===== config.mk =====
export PLATFORM = asap7
export DESIGN_NAME = weight_load_ctrl
export DESIGN_NICKNAME = d
export VERILOG_FILES = /design/src/rtl/weight_load_ctrl.sv
export SDC_FILE = /design/constraint.sdc
export NUM_CORES = 1
export LEC_CHECK = 0
export ABC_AREA = 0
export BUFFER_PORTS_ARGS = -buffer_cell BUFx2_ASAP7_75t_R
export CORE_ASPECT_RATIO = 0.5
export CORE_MARGIN = 0.75
export CORE_UTILIZATION = 45
export CORNER = WC
export CTS_BUF_LIST = BUFx8_ASAP7_75t_R
export DETAILED_ROUTE_END_ITERATION = 8
export PLACE_DENSITY = 0.8
export SETUP_SLACK_MARGIN = 5.0
export SLEW_MARGIN = 20
export SYNTH_ARGS = -nofsm -noshare
export SYNTH_HDL_FRONTEND = slang
export SYNTH_SLANG_ARGS = --single-unit

===== constraint.sdc =====
# times in ps, capacitances in fF
create_clock -name clk -period 1270 [get_ports clk]
set_input_delay 0 -clock clk [delete_from_list [all_inputs] [get_ports clk]]
set_output_delay 0 -clock clk [all_outputs]
set_load 3 [all_outputs]

===== src/rtl/weight_load_ctrl.sv =====
// rtl/weight_load_ctrl.sv - weight RAM load / kernel read-sweep controller
module weight_load_ctrl #(
    parameter int          pWEIGHT_DATA_WIDTH = 64,
    parameter logic [31:0] pWEIGHT_BASE_ADDR  = 32'h4000_0000,
    parameter int          pKERNEL_NUM        = 1024,
    parameter int          pBLOCK_RAM_NUM     = 8,
    localparam int         CW = $clog2(pKERNEL_NUM) + 1,
    localparam int         AW = $clog2(pKERNEL_NUM),
    localparam int         WW = (pBLOCK_RAM_NUM > 1) ? $clog2(pBLOCK_RAM_NUM) : 1
) (
    input  logic                          clk,
    input  logic                          rst,
    input  logic                          load_start,
    input  logic [CW-1:0]                 load_num,
    input  logic                          s_valid,
    output logic                          s_ready,
    input  logic [pWEIGHT_DATA_WIDTH-1:0] s_data,
    output logic                          wr_en,
    output logic [31:0]                   weight_addr,
    output logic [pWEIGHT_DATA_WIDTH-1:0] weight_data,
    input  logic                          run_start,
    input  logic [CW-1:0]                 run_num,
    input  logic                          run_en,
    output logic [AW-1:0]                 kernel_addr,
    output logic                          kernel_valid,
    output logic                          kernel_last,
    output logic                          busy,
    output logic                          done,
    output logic                          err
);

    typedef enum logic [1:0] {S_IDLE, S_LOAD, S_RUN, S_DONE} state_t;

    state_t                        state_q, state_d;
    logic [WW-1:0]                 widx_q, widx_d;
    logic [AW-1:0]                 kidx_q, kidx_d;
    logic [CW-1:0]                 num_q, num_d;
    logic [AW-1:0]                 kernel_addr_q, kernel_addr_d;
    logic                          s_ready_q, s_ready_d;
    logic                          wr_en_q, wr_en_d;
    logic [31:0]                   weight_addr_q, weight_addr_d;
    logic [pWEIGHT_DATA_WIDTH-1:0] weight_data_q, weight_data_d;
    logic                          kernel_valid_q, kernel_valid_d;
    logic                          kernel_last_q, kernel_last_d;
    logic                          done_q, done_d;
    logic                          err_q, err_d;

    logic [CW-1:0] cnt_in;
    logic [CW-1:0] last_idx;
    logic          cnt_over;

    always_comb begin
        state_d        = state_q;
        widx_d         = widx_q;
        kidx_d         = kidx_q;
        num_d          = num_q;
        kernel_addr_d  = kernel_addr_q;
        s_ready_d      = 1'b0;
        wr_en_d        = 1'b0;
        weight_addr_d  = weight_addr_q;
        weight_data_d  = weight_data_q;
        kernel_valid_d = 1'b0;
        kernel_last_d  = 1'b0;
        err_d          = err_q;

        // load wins over run when both start pulses land together
        cnt_in   = load_start ? load_num : run_num;
        cnt_over = (cnt_in > CW'(pKERNEL_NUM));
        last_idx = num_q - CW'(1);

        case (state_q)
            S_IDLE: begin
                if (load_start || run_start) begin
                    num_d         = cnt_over ? CW'(pKERNEL_NUM) : cnt_in;
                    err_d         = cnt_over;
                    widx_d        = '0;
                    kidx_d        = '0;
                    kernel_addr_d = '0;
                    if (cnt_in == '0) begin
                        state_d = S_DONE;
                    end else if (load_start) begin
                        state_d   = S_LOAD;
                        s_ready_d = 1'b1;
                    end else begin
                        state_d = S_RUN;
                    end
                end
            end
            S_LOAD: begin
                s_ready_d = s_ready_q;
                // s_ready low inside LOAD means the final write is on the bus now
                if (!s_ready_q) begin
                    state_d = S_DONE;
                end else if (s_valid) begin
                    wr_en_d       = 1'b1;
                    weight_data_d = s_data;
                    weight_addr_d = pWEIGHT_BASE_ADDR + 32'(kidx_q);
                    if (widx_q == WW'(pBLOCK_RAM_NUM - 1)) begin
                        widx_d = '0;
                        kidx_d = kidx_q + AW'(1);
                        if ({1'b0, kidx_q} == last_idx) begin
                            s_ready_d = 1'b0;
                        end
                    end else begin
                        widx_d = widx_q + WW'(1);
                    end
                end
            end
            S_RUN: begin
                if (run_en) begin
                    kernel_valid_d = 1'b1;
                    if ({1'b0, kernel_addr_q} == last_idx) begin
                        kernel_last_d = 1'b1;
                        state_d       = S_DONE;
                    end else begin
                        kernel_addr_d = kernel_addr_q + AW'(1);
                    end
                end
            end
            default: begin
                state_d = S_IDLE;
            end
        endcase

        done_d = (state_d == S_DONE);
    end

    always_ff @(posedge clk) begin
        if (rst) begin
            state_q        <= S_IDLE;
            widx_q         <= '0;
            kidx_q         <= '0;
            num_q          <= '0;
            kernel_addr_q  <= '0;
            s_ready_q      <= 1'b0;
            wr_en_q        <= 1'b0;
            weight_addr_q  <= '0;
            weight_data_q  <= '0;
            kernel_valid_q <= 1'b0;
            kernel_last_q  <= 1'b0;
            done_q         <= 1'b0;
            err_q          <= 1'b0;
        end else begin
            state_q        <= state_d;
            widx_q         <= widx_d;
            kidx_q         <= kidx_d;
            num_q          <= num_d;
            kernel_addr_q  <= kernel_addr_d;
            s_ready_q      <= s_ready_d;
            wr_en_q        <= wr_en_d;
            weight_addr_q  <= weight_addr_d;
            weight_data_q  <= weight_data_d;
            kernel_valid_q <= kernel_valid_d;
            kernel_last_q  <= kernel_last_d;
            done_q         <= done_d;
            err_q          <= err_d;
        end
    end

    assign s_ready      = s_ready_q;
    assign wr_en        = wr_en_q;
    assign weight_addr  = weight_addr_q;
    assign weight_data  = weight_data_q;
    assign kernel_addr  = kernel_addr_q;
    assign kernel_valid = kernel_valid_q;
    assign kernel_last  = kernel_last_q;
    assign busy         = (state_q != S_IDLE);
    assign done         = done_q;
    assign err          = err_q;

endmodule


===== asap7_excerpts/config.mk =====
# From asap7/config.mk (excerpt)
# A value set with ?= is a default, which the design's own settings replace.
export DONT_USE_CELLS          = *x1p*_ASAP7* *xp*_ASAP7*
export DONT_USE_CELLS          += SDF* ICG*
export IO_PLACER_H             ?= M4
export IO_PLACER_V             ?= M5
export MIN_ROUTING_LAYER       ?= M2
export MIN_CLK_ROUTING_LAYER   ?= M4
export MAX_ROUTING_LAYER       ?= M7

===== asap7_excerpts/tech.lef =====
# From asap7/lef/asap7_tech_1x_201209.lef (excerpt)
LAYER M1
  TYPE ROUTING ;
  DIRECTION VERTICAL ;
  PITCH 0.036 ;
  WIDTH 0.018 ;
END M1
LAYER M2
  TYPE ROUTING ;
  DIRECTION HORIZONTAL ;
  WIDTH 0.018 ;
  PITCH 0.045 0.036 ;
END M2
LAYER M3
  TYPE ROUTING ;
  DIRECTION VERTICAL ;
  PITCH 0.036 ;
  WIDTH 0.018 ;
END M3
LAYER M4
  TYPE ROUTING ;
  DIRECTION HORIZONTAL ;
  PITCH 0.048 ;
  WIDTH 0.024 ;
END M4
LAYER M5
  TYPE ROUTING ;
  DIRECTION VERTICAL ;
  PITCH 0.048 ;
  WIDTH 0.024 ;
END M5
LAYER M6
  TYPE ROUTING ;
  DIRECTION HORIZONTAL ;
  PITCH 0.064 ;
  WIDTH 0.032 ;
END M6
LAYER M7
  TYPE ROUTING ;
  DIRECTION VERTICAL ;
  PITCH 0.064 ;
  WIDTH 0.032 ;
  TYPE ROUTING ;
  DIRECTION VERTICAL ;
END M7
# From asap7/lef/asap7sc7p5t_28_R_1x_220121a.lef (excerpt)
SITE asap7sc7p5t
  CLASS CORE ;
  SIZE 0.054 BY 0.270 ;
END asap7sc7p5t

===== asap7_excerpts/setRC.tcl =====
# From asap7/setRC.tcl (excerpt)
# kohm/um and fF/um, for estimates until the routed wires are extracted.
set_layer_rc -layer M2 -resistance 4.62311E-02 -capacitance 1.84542E-01
set_layer_rc -layer M3 -resistance 3.63251E-02 -capacitance 1.53955E-01
set_layer_rc -layer M4 -resistance 2.03083E-02 -capacitance 1.89434E-01
set_layer_rc -layer M5 -resistance 1.93005E-02 -capacitance 1.71593E-01
set_layer_rc -layer M6 -resistance 1.18619E-02 -capacitance 1.76146E-01
set_layer_rc -layer M7 -resistance 1.25311E-02 -capacitance 1.47030E-01
set_wire_rc -signal -resistance 3.23151E-02 -capacitance 1.73323E-01
set_wire_rc -clock -resistance 5.13971E-02 -capacitance 1.44549E-01

===== asap7_excerpts/cells.lib =====
/* An excerpt, not the whole library; the values are those that the flow read. It holds, for a
   selection of cell families, the type with the most instances after synthesis (run 1). Some cells
   of the worst setup path after synthesis (run 1) are included. Delay tables are given for some
   arcs of that path, cut to the rows and columns near its slews and loads. Of an arc's conditions,
   only those that set its delay on the path are kept. All files have the units and conditions of
   the first. Everything else is left out. */
/* asap7/lib/NLDM/asap7sc7p5t_AO_RVT_SS_nldm_211120.lib.gz */
library (asap7sc7p5t_AO_RVT_SS_nldm_211120) {
  delay_model : table_lookup;
  capacitive_load_unit (1,ff);
  leakage_power_unit : "1pW";
  time_unit : "1ps";
  voltage_unit : "1V";
  nom_temperature : 100;
  nom_voltage : 0.63;
  operating_conditions (PVT_0P63V_100C) {
    process : 1;
    temperature : 100;
    voltage : 0.63;
  }
  lu_table_template (delay_template_7x7_x1) {
    variable_1 : input_net_transition;
    variable_2 : total_output_net_capacitance;
  }
  cell (AO32x1_ASAP7_75t_R) {
    area : 0.11664;
    pin (Y) {
      direction : output;
      function : "(A1 * A2 * A3) + (B1 * B2)";
      timing () {
        related_pin : "B2";
        timing_sense : positive_unate;
        timing_type : combinational;
        when : "(A1 * A2 * !A3 * B1)";
        cell_fall (delay_template_7x7_x1) {
          index_1 ("5, 10, 20, 40");
          index_2 ("0.72, 1.44");
          values ( \
            "42.9323, 48.2336", \
            "44.4481, 49.647", \
            "47.0937, 52.4011", \
            "53.621, 58.9036" \
          );
        }
      }
    }
    pin (A1) {
      direction : input;
      capacitance : 0.466978;
      rise_capacitance : 0.464106;
      fall_capacitance : 0.466978;
    }
    pin (A2) {
      direction : input;
      capacitance : 0.382854;
      rise_capacitance : 0.382854;
      fall_capacitance : 0.380172;
    }
    pin (A3) {
      direction : input;
      capacitance : 0.431154;
      rise_capacitance : 0.431154;
      fall_capacitance : 0.427334;
    }
    pin (B1) {
      direction : input;
      capacitance : 0.415392;
      rise_capacitance : 0.415392;
      fall_capacitance : 0.415157;
    }
    pin (B2) {
      direction : input;
      capacitance : 0.373094;
      rise_capacitance : 0.373094;
      fall_capacitance : 0.368904;
    }
  }
}
/* asap7/lib/NLDM/asap7sc7p5t_INVBUF_RVT_SS_nldm_220122.lib.gz */
library (asap7sc7p5t_INVBUF_RVT_SS_nldm_211120) {
  lu_table_template (delay_template_7x7_x1) {
    variable_1 : input_net_transition;
    variable_2 : total_output_net_capacitance;
  }
  cell (BUFx2_ASAP7_75t_R) {
    area : 0.0729;
    leakage_power () {
      value : 1885.9;
    }
    pin (Y) {
      direction : output;
      function : "A";
    }
    pin (A) {
      direction : input;
      capacitance : 0.5065;
      rise_capacitance : 0.5065;
      fall_capacitance : 0.506375;
    }
  }
  cell (BUFx6f_ASAP7_75t_R) {
    area : 0.1458;
    pin (Y) {
      direction : output;
      function : "A";
      timing () {
        related_pin : "A";
        timing_sense : positive_unate;
        timing_type : combinational;
        cell_fall (delay_template_7x7_x1) {
          index_1 ("20, 40");
          index_2 ("2.88, 5.76, 11.52");
          values ( \
            "28.8082, 32.1925, 37.8381", \
            "35.6888, 39.0962, 44.7122" \
          );
        }
      }
    }
    pin (A) {
      direction : input;
      capacitance : 1.11924;
      rise_capacitance : 1.11924;
      fall_capacitance : 1.11802;
    }
  }
  cell (INVx1_ASAP7_75t_R) {
    area : 0.04374;
    leakage_power () {
      value : 707.158;
    }
    pin (Y) {
      direction : output;
      function : "!A";
    }
    pin (A) {
      direction : input;
      capacitance : 0.578766;
      rise_capacitance : 0.578766;
      fall_capacitance : 0.578112;
    }
  }
}
/* asap7/lib/NLDM/asap7sc7p5t_OA_RVT_SS_nldm_211120.lib.gz */
library (asap7sc7p5t_OA_RVT_SS_nldm_211120) {
  cell (OA211x2_ASAP7_75t_R) {
    area : 0.11664;
    leakage_power () {
      value : 2244.72;
    }
    pin (Y) {
      direction : output;
      function : "(A1 * B * C) + (A2 * B * C)";
    }
    pin (A1) {
      direction : input;
      capacitance : 0.452518;
      rise_capacitance : 0.450054;
      fall_capacitance : 0.452518;
    }
    pin (A2) {
      direction : input;
      capacitance : 0.481403;
      rise_capacitance : 0.481403;
      fall_capacitance : 0.480953;
    }
    pin (B) {
      direction : input;
      capacitance : 0.364942;
      rise_capacitance : 0.364942;
      fall_capacitance : 0.359935;
    }
    pin (C) {
      direction : input;
      capacitance : 0.375156;
      rise_capacitance : 0.375156;
      fall_capacitance : 0.368269;
    }
  }
}
/* asap7/lib/NLDM/asap7sc7p5t_SEQ_RVT_SS_nldm_220123.lib */
library (asap7sc7p5t_SEQ_RVT_SS_nldm_220123) {
  lu_table_template (delay_template_7x7) {
    variable_1 : input_net_transition;
    variable_2 : total_output_net_capacitance;
  }
  cell (DFFHQNx1_ASAP7_75t_R) {
    area : 0.2916;
    leakage_power () {
      value : 3148.24;
    }
    pin (QN) {
      direction : output;
      function : "IQN";
      timing () {
        related_pin : "CLK";
        timing_sense : non_unate;
        timing_type : rising_edge;
        cell_rise (delay_template_7x7) {
          index_1 ("5, 10");
          index_2 ("1.44, 2.88, 5.76, 11.52");
          values ( \
            "76.5347, 89.0468, 110.158, 148.157", \
            "78.3365, 90.8545, 111.962, 149.964" \
          );
        }
      }
    }
    pin (CLK) {
      direction : input;
      capacitance : 0.446638;
      rise_capacitance : 0.446567;
      fall_capacitance : 0.446638;
    }
    pin (D) {
      direction : input;
      capacitance : 0.524726;
      rise_capacitance : 0.524726;
      fall_capacitance : 0.518657;
    }
    ff (IQN,IQNN) {
      clocked_on : "CLK";
      next_state : "!D";
    }
  }
}
/* asap7/lib/NLDM/asap7sc7p5t_SIMPLE_RVT_SS_nldm_211120.lib.gz */
library (asap7sc7p5t_SIMPLE_RVT_SS_nldm_211120) {
  lu_table_template (delay_template_7x7_x1) {
    variable_1 : input_net_transition;
    variable_2 : total_output_net_capacitance;
  }
  cell (AND5x1_ASAP7_75t_R) {
    area : 0.11664;
    pin (Y) {
      direction : output;
      function : "(A * B * C * D * E)";
      timing () {
        related_pin : "E";
        timing_sense : positive_unate;
        timing_type : combinational;
        cell_rise (delay_template_7x7_x1) {
          index_1 ("40, 80");
          index_2 ("5.76, 11.52");
          values ( \
            "98.1136, 135.908", \
            "103.575, 141.381" \
          );
        }
      }
    }
    pin (A) {
      direction : input;
      capacitance : 0.481024;
      rise_capacitance : 0.479277;
      fall_capacitance : 0.481024;
    }
    pin (B) {
      direction : input;
      capacitance : 0.433086;
      rise_capacitance : 0.433086;
      fall_capacitance : 0.423627;
    }
    pin (C) {
      direction : input;
      capacitance : 0.431762;
      rise_capacitance : 0.431762;
      fall_capacitance : 0.420615;
    }
    pin (D) {
      direction : input;
      capacitance : 0.431474;
      rise_capacitance : 0.431474;
      fall_capacitance : 0.420947;
    }
    pin (E) {
      direction : input;
      capacitance : 0.469494;
      rise_capacitance : 0.469494;
      fall_capacitance : 0.456673;
    }
  }
  cell (OR2x2_ASAP7_75t_R) {
    area : 0.08748;
    leakage_power () {
      value : 1874.86;
    }
    pin (Y) {
      direction : output;
      function : "(A) + (B)";
    }
    pin (A) {
      direction : input;
      capacitance : 0.473034;
      rise_capacitance : 0.464643;
      fall_capacitance : 0.473034;
    }
    pin (B) {
      direction : input;
      capacitance : 0.486821;
      rise_capacitance : 0.486821;
      fall_capacitance : 0.485815;
    }
  }
  cell (OR3x1_ASAP7_75t_R) {
    area : 0.08748;
    pin (Y) {
      direction : output;
      function : "(A) + (B) + (C)";
      timing () {
        related_pin : "A";
        timing_sense : positive_unate;
        timing_type : combinational;
        cell_fall (delay_template_7x7_x1) {
          index_1 ("10, 20, 40");
          index_2 ("0.72, 1.44, 2.88");
          values ( \
            "41.0128, 46.5391, 55.5728", \
            "43.2267, 48.7517, 57.772", \
            "48.7704, 54.2611, 63.2867" \
          );
        }
      }
    }
    pin (A) {
      direction : input;
      capacitance : 0.549179;
      rise_capacitance : 0.549179;
      fall_capacitance : 0.548439;
    }
    pin (B) {
      direction : input;
      capacitance : 0.510903;
      rise_capacitance : 0.504309;
      fall_capacitance : 0.510903;
    }
    pin (C) {
      direction : input;
      capacitance : 0.511424;
      rise_capacitance : 0.50249;
      fall_capacitance : 0.511424;
    }
  }
  cell (OR5x1_ASAP7_75t_R) {
    area : 0.11664;
    pin (Y) {
      direction : output;
      function : "(A) + (B) + (C) + (D) + (E)";
      timing () {
        related_pin : "B";
        timing_sense : positive_unate;
        timing_type : combinational;
        cell_fall (delay_template_7x7_x1) {
          index_1 ("20, 40");
          index_2 ("0.72, 1.44");
          values ( \
            "66.0854, 73.1558", \
            "69.7528, 76.8357" \
          );
        }
      }
    }
    pin (A) {
      direction : input;
      capacitance : 0.483058;
      rise_capacitance : 0.483058;
      fall_capacitance : 0.480976;
    }
    pin (B) {
      direction : input;
      capacitance : 0.434739;
      rise_capacitance : 0.428503;
      fall_capacitance : 0.434739;
    }
    pin (C) {
      direction : input;
      capacitance : 0.433194;
      rise_capacitance : 0.425076;
      fall_capacitance : 0.433194;
    }
    pin (D) {
      direction : input;
      capacitance : 0.434474;
      rise_capacitance : 0.424912;
      fall_capacitance : 0.434474;
    }
    pin (E) {
      direction : input;
      capacitance : 0.47167;
      rise_capacitance : 0.461119;
      fall_capacitance : 0.47167;
    }
  }
  cell (XNOR2x2_ASAP7_75t_R) {
    area : 0.16038;
    pin (Y) {
      direction : output;
      function : "(A * B) + (!A * !B)";
      timing () {
        related_pin : "B";
        timing_sense : negative_unate;
        timing_type : combinational;
        when : "!A";
        cell_fall (delay_template_7x7_x1) {
          index_1 ("40, 80, 160");
          index_2 ("1.44, 2.88, 5.76");
          values ( \
            "61.3654, 66.9726, 76.0082", \
            "69.093, 74.6678, 83.7015", \
            "80.7825, 86.3606, 95.3609" \
          );
        }
      }
    }
    pin (A) {
      direction : input;
      capacitance : 0.902191;
      rise_capacitance : 0.901377;
      fall_capacitance : 0.902191;
    }
    pin (B) {
      direction : input;
      capacitance : 0.858791;
      rise_capacitance : 0.858791;
      fall_capacitance : 0.773648;
    }
  }
}

# == Word-level counts from Yosys, hierarchy flattened ==
# Index checks and enable logic that the tools add are counted.
# totals
reg_bits,138
inputBits,92
# op_classes
order_cmp,1
bitwise,4
eq_ne,12
reduce_logical,14
n_mux,33
n_addsub,5
# op_table
cell,n
2-to-1 mux 10 bit,6
case mux 10 bit (2 select lines),2
adder 31 x 10 -> 32 bit (first input constant),1
equality test 10 x 11 -> 1 bit,2
2-to-1 mux 11 bit,2
adder 10 x 1 -> 10 bit (second input constant),2
2-to-1 mux 2 bit,6
2-to-1 mux 3 bit,4
inequality test 2 bit (second input constant),6
> comparator 11 bit (second input constant),1
logical NOT 11 bit,1
subtractor 11 x 1 -> 11 bit (second input constant),1
2-to-1 mux 1 bit,10
AND reduction 4 bit,2
case mux 2 bit (3 select lines),1
case mux 3 bit (2 select lines),1
nonzero test 2 bit,3
OR reduction 3 bit,2
AND reduction 5 bit,1
equality test 2 bit (second input constant),2
inverter 1 bit,4
adder 3 x 1 -> 3 bit (second input constant),1
equality test 3 bit (second input constant),1
AND reduction 3 bit,1
other kinds (6),6

# == Longest topological paths before layout ==
# Gate-level depths: netlist (run 1).
# logic_depth
word_depth,7
mapped_depth,10

# == Worst setup path after synthesis (run 1) ==
# Ideal clock, no wire load.
# synth_path
path_kind,register -> register
from,register num_q[3]
to,"register kernel_addr_q[1], in the netlist kernel_addr[1]"
setup_ps,8.2
n_path_buf,2
stages_incl_launch_ff,10
arrival_time_ps,567.7
setup_slack_ps,694.0
cell_sequence,DFFHQNx1 > AND5x2 > AND5x1 > XNOR2x2 > OR3x1 > OR5x1 > BUFx6f > AND2x2 > AO32x1 > BUFx3
# synth_between
elab_chain_len,4
# synth_lines
element,line_no,rtl
from (decl),37,"logic [CW-1:0] num_q, num_d;"
from (signal assigned),147,num_q <= num_d;
subtractor 11 x 1 -> 11 bit,69,last_idx = num_q - CW'(1);
equality test 10 x 11 -> 1 bit,112,"if ({1'b0, kernel_addr_q} == last_idx) begin"
inequality test 2 bit (no source line),n/a,
AND reduction 4 bit (no source line),n/a,
to (signal assigned),148,kernel_addr_q <= kernel_addr_d;
to (decl),38,"logic [AW-1:0] kernel_addr_q, kernel_addr_d;"
# Every way passes these cells.
# A chain may end at the register's enable or synchronous reset.

# == Final worst setup path (run 1) ==
# layout_path
from,register num_q[1]
to,"register kernel_addr_q[4], in the netlist kernel_addr[4]"
# The elaborated chain is that of the path after synthesis.

# == The excerpt's cells in the synthesized netlist (run 1) ==
# synth_cells_by_type
cell_type,n,area_um2
BUFx2,139,10.133
DFFHQNx1,117,34.117
INVx1,111,4.855
OA211x2,79,9.215
OR2x2,68,5.949
XNOR2x2,25,4.010
OR3x1,17,1.487
OR5x1,8,0.933
AND5x1,6,0.700
AO32x1,4,0.467
BUFx6f,3,0.437
other types (29),185,19.698
all cells,762,92.000

# == Slew, load and delay along the worst setup path after synthesis (run 1) ==
# Ideal clock, no wire load.
# synth_launch
path_kind,register -> register
launch_clk_at_ps,0.0
# synth_path_arcs
cell_type,arc,edges,input_slew_ps,load_cap_fF,arc_delay_ps,t_out_ps
DFFHQNx1,CLK to QN,rise to rise,0.0,4.19,96.8,96.8
AND5x2,D to Y,rise to rise,76.2,5.11,85.4,182.2
AND5x1,E to Y,rise to rise,51.3,1.76,73.4,255.7
XNOR2x2,B to Y,rise to fall,40.2,0.55,57.9,313.6
OR3x1,A to Y,fall to fall,14.5,0.98,44.0,357.6
OR5x1,B to Y,fall to fall,21.5,1.12,70.3,427.9
BUFx6f,A to Y,fall to fall,30.6,6.26,36.3,464.2
AND2x2,B to Y,fall to fall,18.1,1.11,32.0,496.2
AO32x1,B2 to Y,fall to fall,14.1,0.59,44.6,540.8
BUFx3,A to Y,fall to fall,17.4,0.52,27.0,567.7
# synth_path_end
arrival_time_ps,567.7
required_time_ps,1261.8
setup_slack_ps,694.0

==> results of run 1 <==
-- stage by stage --
stage / power (W) / hold WS, ps / area (um2) / setup slack (ps)
after floorplan: 0.0001520 / 12.30 / 92.87 / 694.0
after global placement: 0.0001573 / 45.59 / 97.19 / 621.0
after detailed placement: 0.0001582 / 44.57 / 97.66 / 611.2
after CTS: 0.0002385 / 2.566 / 109.9 / 607.0
after global routing: 0.0002444 / 4.352 / 109.9 / 591.0
final: 0.0002376 / 4.179 / 109.9 / 602.2
-- where the power goes --
group          switching [W]  internal, W
registers         0.00000356    0.0000960
clock network      0.0000331    0.0000437
logic              0.0000285    0.0000311
total              0.0000652     0.000171
-- cells by family (layout without fill, tap and decap cells) --
logic type | after synthesis | count (layout) | share of synthesized area [%]
AND/OR/NAND/NOR | 200 | 200 | 20.13
other | 1 | 21 | 0.04754
AO/OA/AOI/OAI | 150 | 150 | 19.40
buffers and inverters | 263 | 442 | 17.91
flip-flops | 117 | 117 | 37.08
XOR/XNOR | 31 | 31 | 5.436
-- per-layer routing --
layer,vias up,wire length [um]
M1,2748,-
M7,-,0
M5,0,112
M6,0,0
M3,448,910
M4,165,162
M2,3504,673
-- Yosys cell counts, types with 2 or more instances --
library cell,number,area share (%)
OA211x2,79,10
INVx1,111,5.3
XNOR2x2,25,4.4
DFFHQNx1,117,37
AOI211x1,2,0.38
OAI21x1,6,0.76
BUFx6f,3,0.48
BUFx3,7,0.67
AND4x2,4,0.51
NOR3x1,2,0.35
OR5x1,8,1.0
AOI21x1,17,2.2
AO32x1,4,0.51
OR4x1,4,0.44
NOR2x1,13,1.2
XNOR2x1,2,0.38
OR3x1,17,1.6
AO21x1,5,0.48
OR2x2,68,6.5
XOR2x2,4,0.70
BUFx2,139,11
OAI22x1,11,1.7
NAND2x1,25,2.4
OA21x2,20,2.2
AND4x1,4,0.44
AND3x1,18,1.7
AND5x1,6,0.76
AND2x2,29,2.8
-- worst min-delay path: cells and delay by family --
family	cells	cell delay [ps]
buf+inv	3	71
simple gates	1	39
-- repair_timing --
action / CTS / global route
endpoints found under the setup margin: 0 / 0
endpoints found under the hold margin: 83 / 0
hold buffers: 109 / 0
-- registers in the layout, summed over array words and instances, names as in the netlist, 2 cells and up --
register / flops
state_q: 2
kidx_q: 10
num_q: 11
weight_data: 64
weight_addr: 11
kernel_addr: 10
widx_q: 3
-- final timing paths --
| path | cells past startpoint | slack, ps | endpoint |
|---|---|---|---|
| worst min-delay path | 4 | 4 | kernel_valid |
| worst min register to register | 1 | 87 | widx_q[2] |
| worst max register to register | 7 | 602 | kernel_addr[4] |
| worst max-delay path | 7 | 602 | kernel_addr[4] |
-- area by class of cell --
class | count | area [um2]
Tap cell | 74 | 2.158
Fill cell | 987 | 91.90
Inverter | 112 | 4.943
Sequential cell | 117 | 34.12
Clock buffer | 20 | 3.499
Multi-Input combinational cell | 381 | 41.36
Clock inverter | 12 | 0.7582
Tie cell | 21 | 0.9185
Timing Repair Buffer | 298 | 22.10
==> flow_summary.ini, run 1 <==
[run_status]
status = complete, no violations

[global_route]
grt_max_degree = 80
grt_overflow = 0
grt_use_m2_pct = 18.27
grt-busiest-layer = M3
grt_usage_pct = 8.841
grt_pass1_wl_mm = 2.964
m4_usage_pct = 2.842
grt_pass1_vias = 6710
m3_usage_pct = 18.44

[worst_setup_path]
endpoint_kind = flip-flop
crit_buf_inv = 0
start_kind = flip-flop
cpPeakStageDelay_ps = 145
path_delay_family = simple AND/OR/NAND/NOR gates
crit-reg2reg-launch = num_q[1]
crit_path_start = num_q[1]
crit_fanout = 16
crit_required_ps = 1350
path_class = reg2reg
crit_chain = AND5x2, AND5x1, XNOR2x2, OR3x1, OR5x1, AND2x2, AO32x1
arrival_ps = 748
critPathSlowestCell = OR5x1

[routing]
vias = 6865
routed_wl_mm = 1.858
vias_per_cell = 6.633
wl_per_cell_um = 1.795
first_iter_violations = 171
antenna_left = 0
drtPass1Iterations = 4
drc_errors = 0

[sta]
rsz0062_at_grt = false
fin_skew_ps = 5.596
finalSetupViolations = 0
period_needed_ps = 667.8
final.period_utilization_pct = 52.58
fmax_ghz = 1.498
tns_ps = 0
slew_viol_final = 0
report.final.hold_viol_count = 0
tightest_slew_ps = 217.7
maxSlewHeadroom_pct = 31.97

[final_layout]
drive_gt1_share_pct = 58.58
layout.nets = 1040
post-route-util_pct = 54.45
mostFrequentLayoutCells = BUFx2, DFFHQNx1, INVx1
area_delta_synth_final_pct = 19.41
layout_commonest_cell = BUFx2
n_antenna_cell = 0
layout.cells.non_filler = 1035

[clock_network]
clock_sinks = 117
cts_tree = built
root_buffer = BUFx8
clockBufferDepth = 2
postCtsSetupRepairBufs = 0
htreeDepth = 4
ctsResizeCount = 0
clk_pin_slew_worst_paths_ps = 22
clk_latency_ps = 88
cts_made_buffers = 17

[power_and_ir_drop]
power.density_nw_per_um2 = 2162
peakVddDrop_uv = 691.4
leakagePower_nw = 1483

[place]
portBuffers = 183
dp_hpwl_mm = 1.284
dp_cells = 894
place.gp.congestion = 0.5696

[logic_synthesis]
ys_ff_latch = 117
syn_area_per_cell_um2 = 0.1207
synthFlopType = DFFHQNx1
yosys_warnings = 1
synth_seq_area_share_pct = 37.08
synthArstFlopShare_pct = 0
syn_inst = 762
synth_cell_types = 40
synth_area_um2 = 92.00

[floorplanning]
die_h_um = 11.61
fp.dieArea_um2 = 252.2
ios = 205
initial_core_util_pct = 45.60
core_area_um2 = 201.8
die_w_um = 21.72
rows = 37

[worst_hold_path]
hold_class = in2reg
holdCritStartpoint = rst

[run]
max-cap-violations = 0
No activity file was read; power rests on OpenSTA's default activity.
==> run 2: changes to the inputs <==
Clock period 1270 ps to 673 ps, I/O delays scaled along.
==> run 2 against run 1 <==
First-iteration DRC count down 17%. Sequential share of layout area about the same. Clock-buffer cell count down 2. Sequential power up 88%. Maximum frequency up 6.3%. Critical path type unchanged. Core utilization up 0.072 points. Critical path depth up 1. Worst setup slack worse by 560 ps. Highest routed layer unchanged.
==> flow_summary.ini, run 2 (synthesis results as in run 1) <==
[run_status]
status = complete, no violations

[worst_setup_path]
r2r_cells = 8
crit_fanout = 16
start_kind = flip-flop
crit_required_ps = 754
crit_chain = AND5x2, AND5x1, XNOR2x2, OR3x1, OR5x1, BUFx2, AND2x2, AO32x1
r2r_end = kernel_addr[4]
crit_buf_inv = 1
critPathSlowestCell = DFFHQNx1
reg2reg_slack_ps = 45
cpPeakStageDelay_ps = 119
arrival_ps = 709
path_class = reg2reg
crit-reg2reg-launch = num_q[0]
path_delay_family = simple AND/OR/NAND/NOR gates
endpoint_kind = flip-flop

[sta]
rsz0062_at_grt = false
tns_ps = 0
tightest_slew_ps = 192.2
fin_skew_ps = 5.683
slew_viol_final = 0
finalSetupViolations = 0
period_needed_ps = 628.1
report.final.hold_viol_count = 0
fmax_ghz = 1.592
final.period_utilization_pct = 93.33
maxSlewHeadroom_pct = 39.94

[floorplanning]
core_area_um2 = 201.8
die_w_um = 21.72
ios = 205
initial_core_util_pct = 45.60
rows = 37
fp.dieArea_um2 = 252.2
die_h_um = 11.61

[global_route]
grt_usage_pct = 9.120
grt_pass1_vias = 6717
grt_overflow = 0
grt_max_degree = 75
grt_pass1_wl_mm = 3.063

[routing]
antenna_left = 0
routed_wl_mm = 1.858
first_iter_violations = 142
drc_errors = 0
vias_per_cell = 6.573
wl_per_cell_um = 1.788
drtPass1Iterations = 4
vias = 6829

[place]
portBuffers = 183
dp_hpwl_mm = 1.292
place.gp.congestion = 0.5641

[clock_network]
clk_latency_ps = 89
clockBufferDepth = 2
ctsResizeCount = 0
postCtsSetupRepairBufs = 0
root_buffer = BUFx8
cts_tree = built
clk_pin_slew_worst_paths_ps = 24
htreeDepth = 4
clock_sinks = 117
cts_made_buffers = 17
hold_buffers = 109

[power_and_ir_drop]
total_power_w = 0.0004522
power.density_nw_per_um2 = 4111
peakVddDrop_uv = 1842
leakagePower_nw = 1483

[worst_hold_path]
min_to = state_q[0]
min_path_cells = 5
holdCritStartpoint = run_start
hold_class = in2reg

[final_layout]
mostFrequentLayoutCells = BUFx2, DFFHQNx1, INVx1
layout_commonest_cell = BUFx2
largest_reg_flops = 64
area_delta_synth_final_pct = 19.57
post-route-util_pct = 54.52
n_antenna_cell = 0
drive_gt1_share_pct = 59.07
layout.nets = 1044

[run]
max-cap-violations = 0
## run 2: layout make-up
class	instances	area (um2)
repair buffers	302	22.09
clock inverters	14	1.268
well taps	74	2.158
flip-flops and latches	117	34.12
clock buffers	18	3.149
multi-input cells	381	41.36
tie cells	21	0.9185
inverters	112	4.943
fillers	963	91.75
## run 2: stage by stage
step / worst slack [ps] / instance area (um2) / std cells / hold slack, ps
after global placement: 63.98 / 97.50 / 896 / 43.27
after global routing: 32.77 / 110.0 / 1039 / 2.575
after CTS: 48.45 / 109.9 / 1037 / 0.7128
after detailed placement: 54.06 / 97.50 / 896 / 43.46
after floorplan: 97.03 / 92.87 / 782 / 12.30
final: 44.87 / 110.0 / 1039 / 5.164
## run 2: how the worst max path moves through the flow
stage                     startpoint              to  slack, ps  cells after the start
after global routing        num_q[3]  kernel_addr[4]         33                      8
after CTS                   num_q[0]  kernel_addr[4]         48                      8
after floorplan             num_q[3]  kernel_addr[4]         97                      9
after global placement      num_q[0]  kernel_addr[1]         64                      8
final                       num_q[0]  kernel_addr[4]         45                      8
after detailed placement    num_q[0]  kernel_addr[8]         54                      8
## run 2: routing by layer
metal	share of wire (%)	track usage, %	routed length [um]
M2	36	18.40	678
M3	49	19.08	915
M4	7.6	3.282	142
M5	6.6	3.734	122
M6	0	0	0
M7	0	0	0
## run 2: power by group
part	leakage, nW	internal (W)	total [W]	switching (W)
combinational	1100	0.0000584	0.000113	0.0000538
clock	80.3	0.0000792	0.000151	0.0000717
sequential	305	0.000181	0.000188	0.00000649
## run 2: worst register-to-register path: cells and delay by family, from the launching register on
kind / cells / stage delay (ps)
AO/OA/AOI/OAI: 1 / 46
XOR/XNOR: 1 / 59
buffers and inverters: 1 / 68
flip-flops: 1 / 119
AND/OR/NAND/NOR: 5 / 328
==> run 3: changes to the inputs <==
--- a/config.mk
+++ b/config.mk
@@ -9,5 +9,7 @@
 export BUFFER_PORTS_ARGS = -buffer_cell BUFx2_ASAP7_75t_R
+export CELL_PAD_IN_SITES_DETAIL_PLACEMENT = 2
+export CELL_PAD_IN_SITES_GLOBAL_PLACEMENT = 2
 export CORE_ASPECT_RATIO = 0.5
 export CORE_MARGIN = 0.75
-export CORE_UTILIZATION = 45
+export CORE_UTILIZATION = 33
 export CORNER = WC
@@ -15,3 +17,3 @@
 export DETAILED_ROUTE_END_ITERATION = 8
-export PLACE_DENSITY = 0.8
+export PLACE_DENSITY = 0.91
 export SETUP_SLACK_MARGIN = 5.0
--- a/constraint.sdc
+++ b/constraint.sdc
@@ -4,2 +4,2 @@
 set_output_delay 0 -clock clk [all_outputs]
-set_load 3 [all_outputs]
+set_load 5 [all_outputs]
==> run 3 against run 2 <==
Total power increased by 2.3%. Critical path depth unchanged. Routed wire length increased by 30%. Hold slack got worse by 0.70 ps. Maximum frequency decreased by 0.39%. Global-route usage decreased by 0.21 points. Clock-buffer cell count decreased by 1. Critical path type unchanged. Largest power group unchanged. Clock power about the same.
==> flow_summary.ini, run 3 (synthesis results as in run 1) <==
[floorplanning]
rows = 43
die_h_um = 13.31
fp.dieArea_um2 = 334.2
die_w_um = 25.11
initial_core_util_pct = 33.58
core_area_um2 = 274.0
ios = 205

[routing]
vias_per_cell = 6.782
wl_per_cell_um = 2.297
routed_wl_mm = 2.412
first_iter_violations = 178
vias = 7121
drc_errors = 0
drtPass1Iterations = 4
antenna_left = 0

[final_layout]
area_delta_synth_final_pct = 19.95
layout_commonest_cell = BUFx2
fill_cells = 1718
fin_area_um2 = 110.4
mostFrequentLayoutCells = BUFx2, DFFHQNx1, INVx1
drive_gt1_share_pct = 59.02
n_antenna_cell = 0
post-route-util_pct = 40.28
largest_reg_flops = 64
layout.nets = 1043

[sta]
period_needed_ps = 630.6
report.final.hold_viol_count = 0
tns_ps = 0
fin_skew_ps = 5.998
tightest_slew_ps = 205.5
final.period_utilization_pct = 93.69
fmax_ghz = 1.586
rsz0062_at_grt = false
finalSetupViolations = 0
slew_viol_final = 0
maxSlewHeadroom_pct = 35.80

[worst_setup_path]
crit_buf_inv = 1
cpPeakStageDelay_ps = 119
path_class = reg2reg
reg2reg_slack_ps = 42
start_kind = flip-flop
r2r_cells = 8
endpoint_kind = flip-flop
crit_fanout = 16
crit_required_ps = 757
arrival_ps = 715
path_delay_family = simple AND/OR/NAND/NOR gates
worstSetupPathDepth = 8
crit_chain = AND5x2, AND5x1, XNOR2x2, OR3x1, OR5x1, BUFx2, AND2x2, AO32x1
critPathSlowestCell = DFFHQNx1

[clock_network]
hold_buffers = 110
root_buffer = BUFx8
cts_tree = built
postCtsSetupRepairBufs = 0
htreeDepth = 4
ctsResizeCount = 0
clk_pin_slew_worst_paths_ps = 24
cts_made_buffers = 17
clk_latency_ps = 91
clock_sinks = 117
clockBufferDepth = 2

[worst_hold_path]
min_path_cells = 5
hold_class = in2reg

[global_route]
grt_max_degree = 80
grt_pass1_wl_mm = 3.773
grt_overflow = 0
grt_usage_pct = 8.906
grt_pass1_vias = 7313

[power_and_ir_drop]
power.density_nw_per_um2 = 4191
seq_power_share_pct = 40.7
leakagePower_nw = 1478
swShare_pct = 31.55
combPwrFrac_pct = 27.0
pwr-share-clk_pct = 32.3
peakVddDrop_uv = 1688
power.switching_w = 0.0001459
total_power_w = 0.0004625
p_int_w = 0.0003151

[place]
place.gp.congestion = 0.5599
portBuffers = 183
dp_hpwl_mm = 1.575
dpl_cell_area_um2 = 97.79

[run]
max-cap-violations = 0

[run_status]
status = complete, no violations
[run 3: cell types whose count changed in the layout (fill, tap and decap cells not counted), sizes merged]
cell     previous run  this run
BUF               320       318
CKINVDC             0         1
[run 3: power groups by stage]
stage               Sequential [W]  Clock, W  Combinational (W)
finish                    0.000188  0.000149           0.000125
floorplan                 0.000191         0           0.000104
CTS                       0.000188  0.000151           0.000124
global route              0.000189  0.000158           0.000130
global placement          0.000193         0           0.000113
detailed placement        0.000194         0           0.000114
[run 3: worst register-to-register path, delay by kind of cell, from the launching register on]
kind,cells,stage delay [ps]
compound gates,1,47
buf+inv,1,67
flops,1,119
simple gates,5,331
xor+xnor,1,60
[run 3: metal layers]
layer | vias to the layer above | routed length [um] | part of all wire (%) | GRT usage, %
M1 | 2754 | - | - | -
M2 | 3825 | 878 | 36 | 16.69
M3 | 363 | 1276 | 53 | 20.05
M4 | 177 | 136 | 5.6 | 3.337
M5 | 2 | 120 | 5.0 | 2.959
M6 | 0 | 0 | 0 | 0
M7 | - | 0 | 0 | 0
[run 3: area by class of cell]
type / count / area, um2 / area share, %
timing repair buffer: 301 / 22.03 / 19.96
sequential: 117 / 34.12 / 30.92
clock inverter: 15 / 1.502 / 1.361
inverter: 112 / 4.943 / 4.479
clock buffer: 17 / 2.974 / 2.695
multi-input combinational: 381 / 41.36 / 37.48
tap: 86 / 2.508 / 2.272
tie: 21 / 0.9185 / 0.8323
[run 3: per-stage QoR]
| step | worst slack [ps] | instances | hold WS (ps) |
|---|---|---|---|
| 3_5_place_dp | 51.75 | 907 | 44.68 |
| 2_1_floorplan | 96.95 | 782 | 12.30 |
| 5_1_grt | 22.41 | 1050 | 1.363 |
| 3_3_place_gp | 59.47 | 907 | 43.63 |
| 4_1_cts | 43.00 | 1049 | 0.06702 |
| 6_report | 42.44 | 1050 | 4.463 |
[run 3: worst paths after layout]
path / from / end
worst max-delay path: num_q[0] / kernel_addr[4]
worst min register to register: widx_q[2] / widx_q[2]
worst min-delay path: run_start / state_q[0]
worst max register to register: num_q[0] / kernel_addr[4]
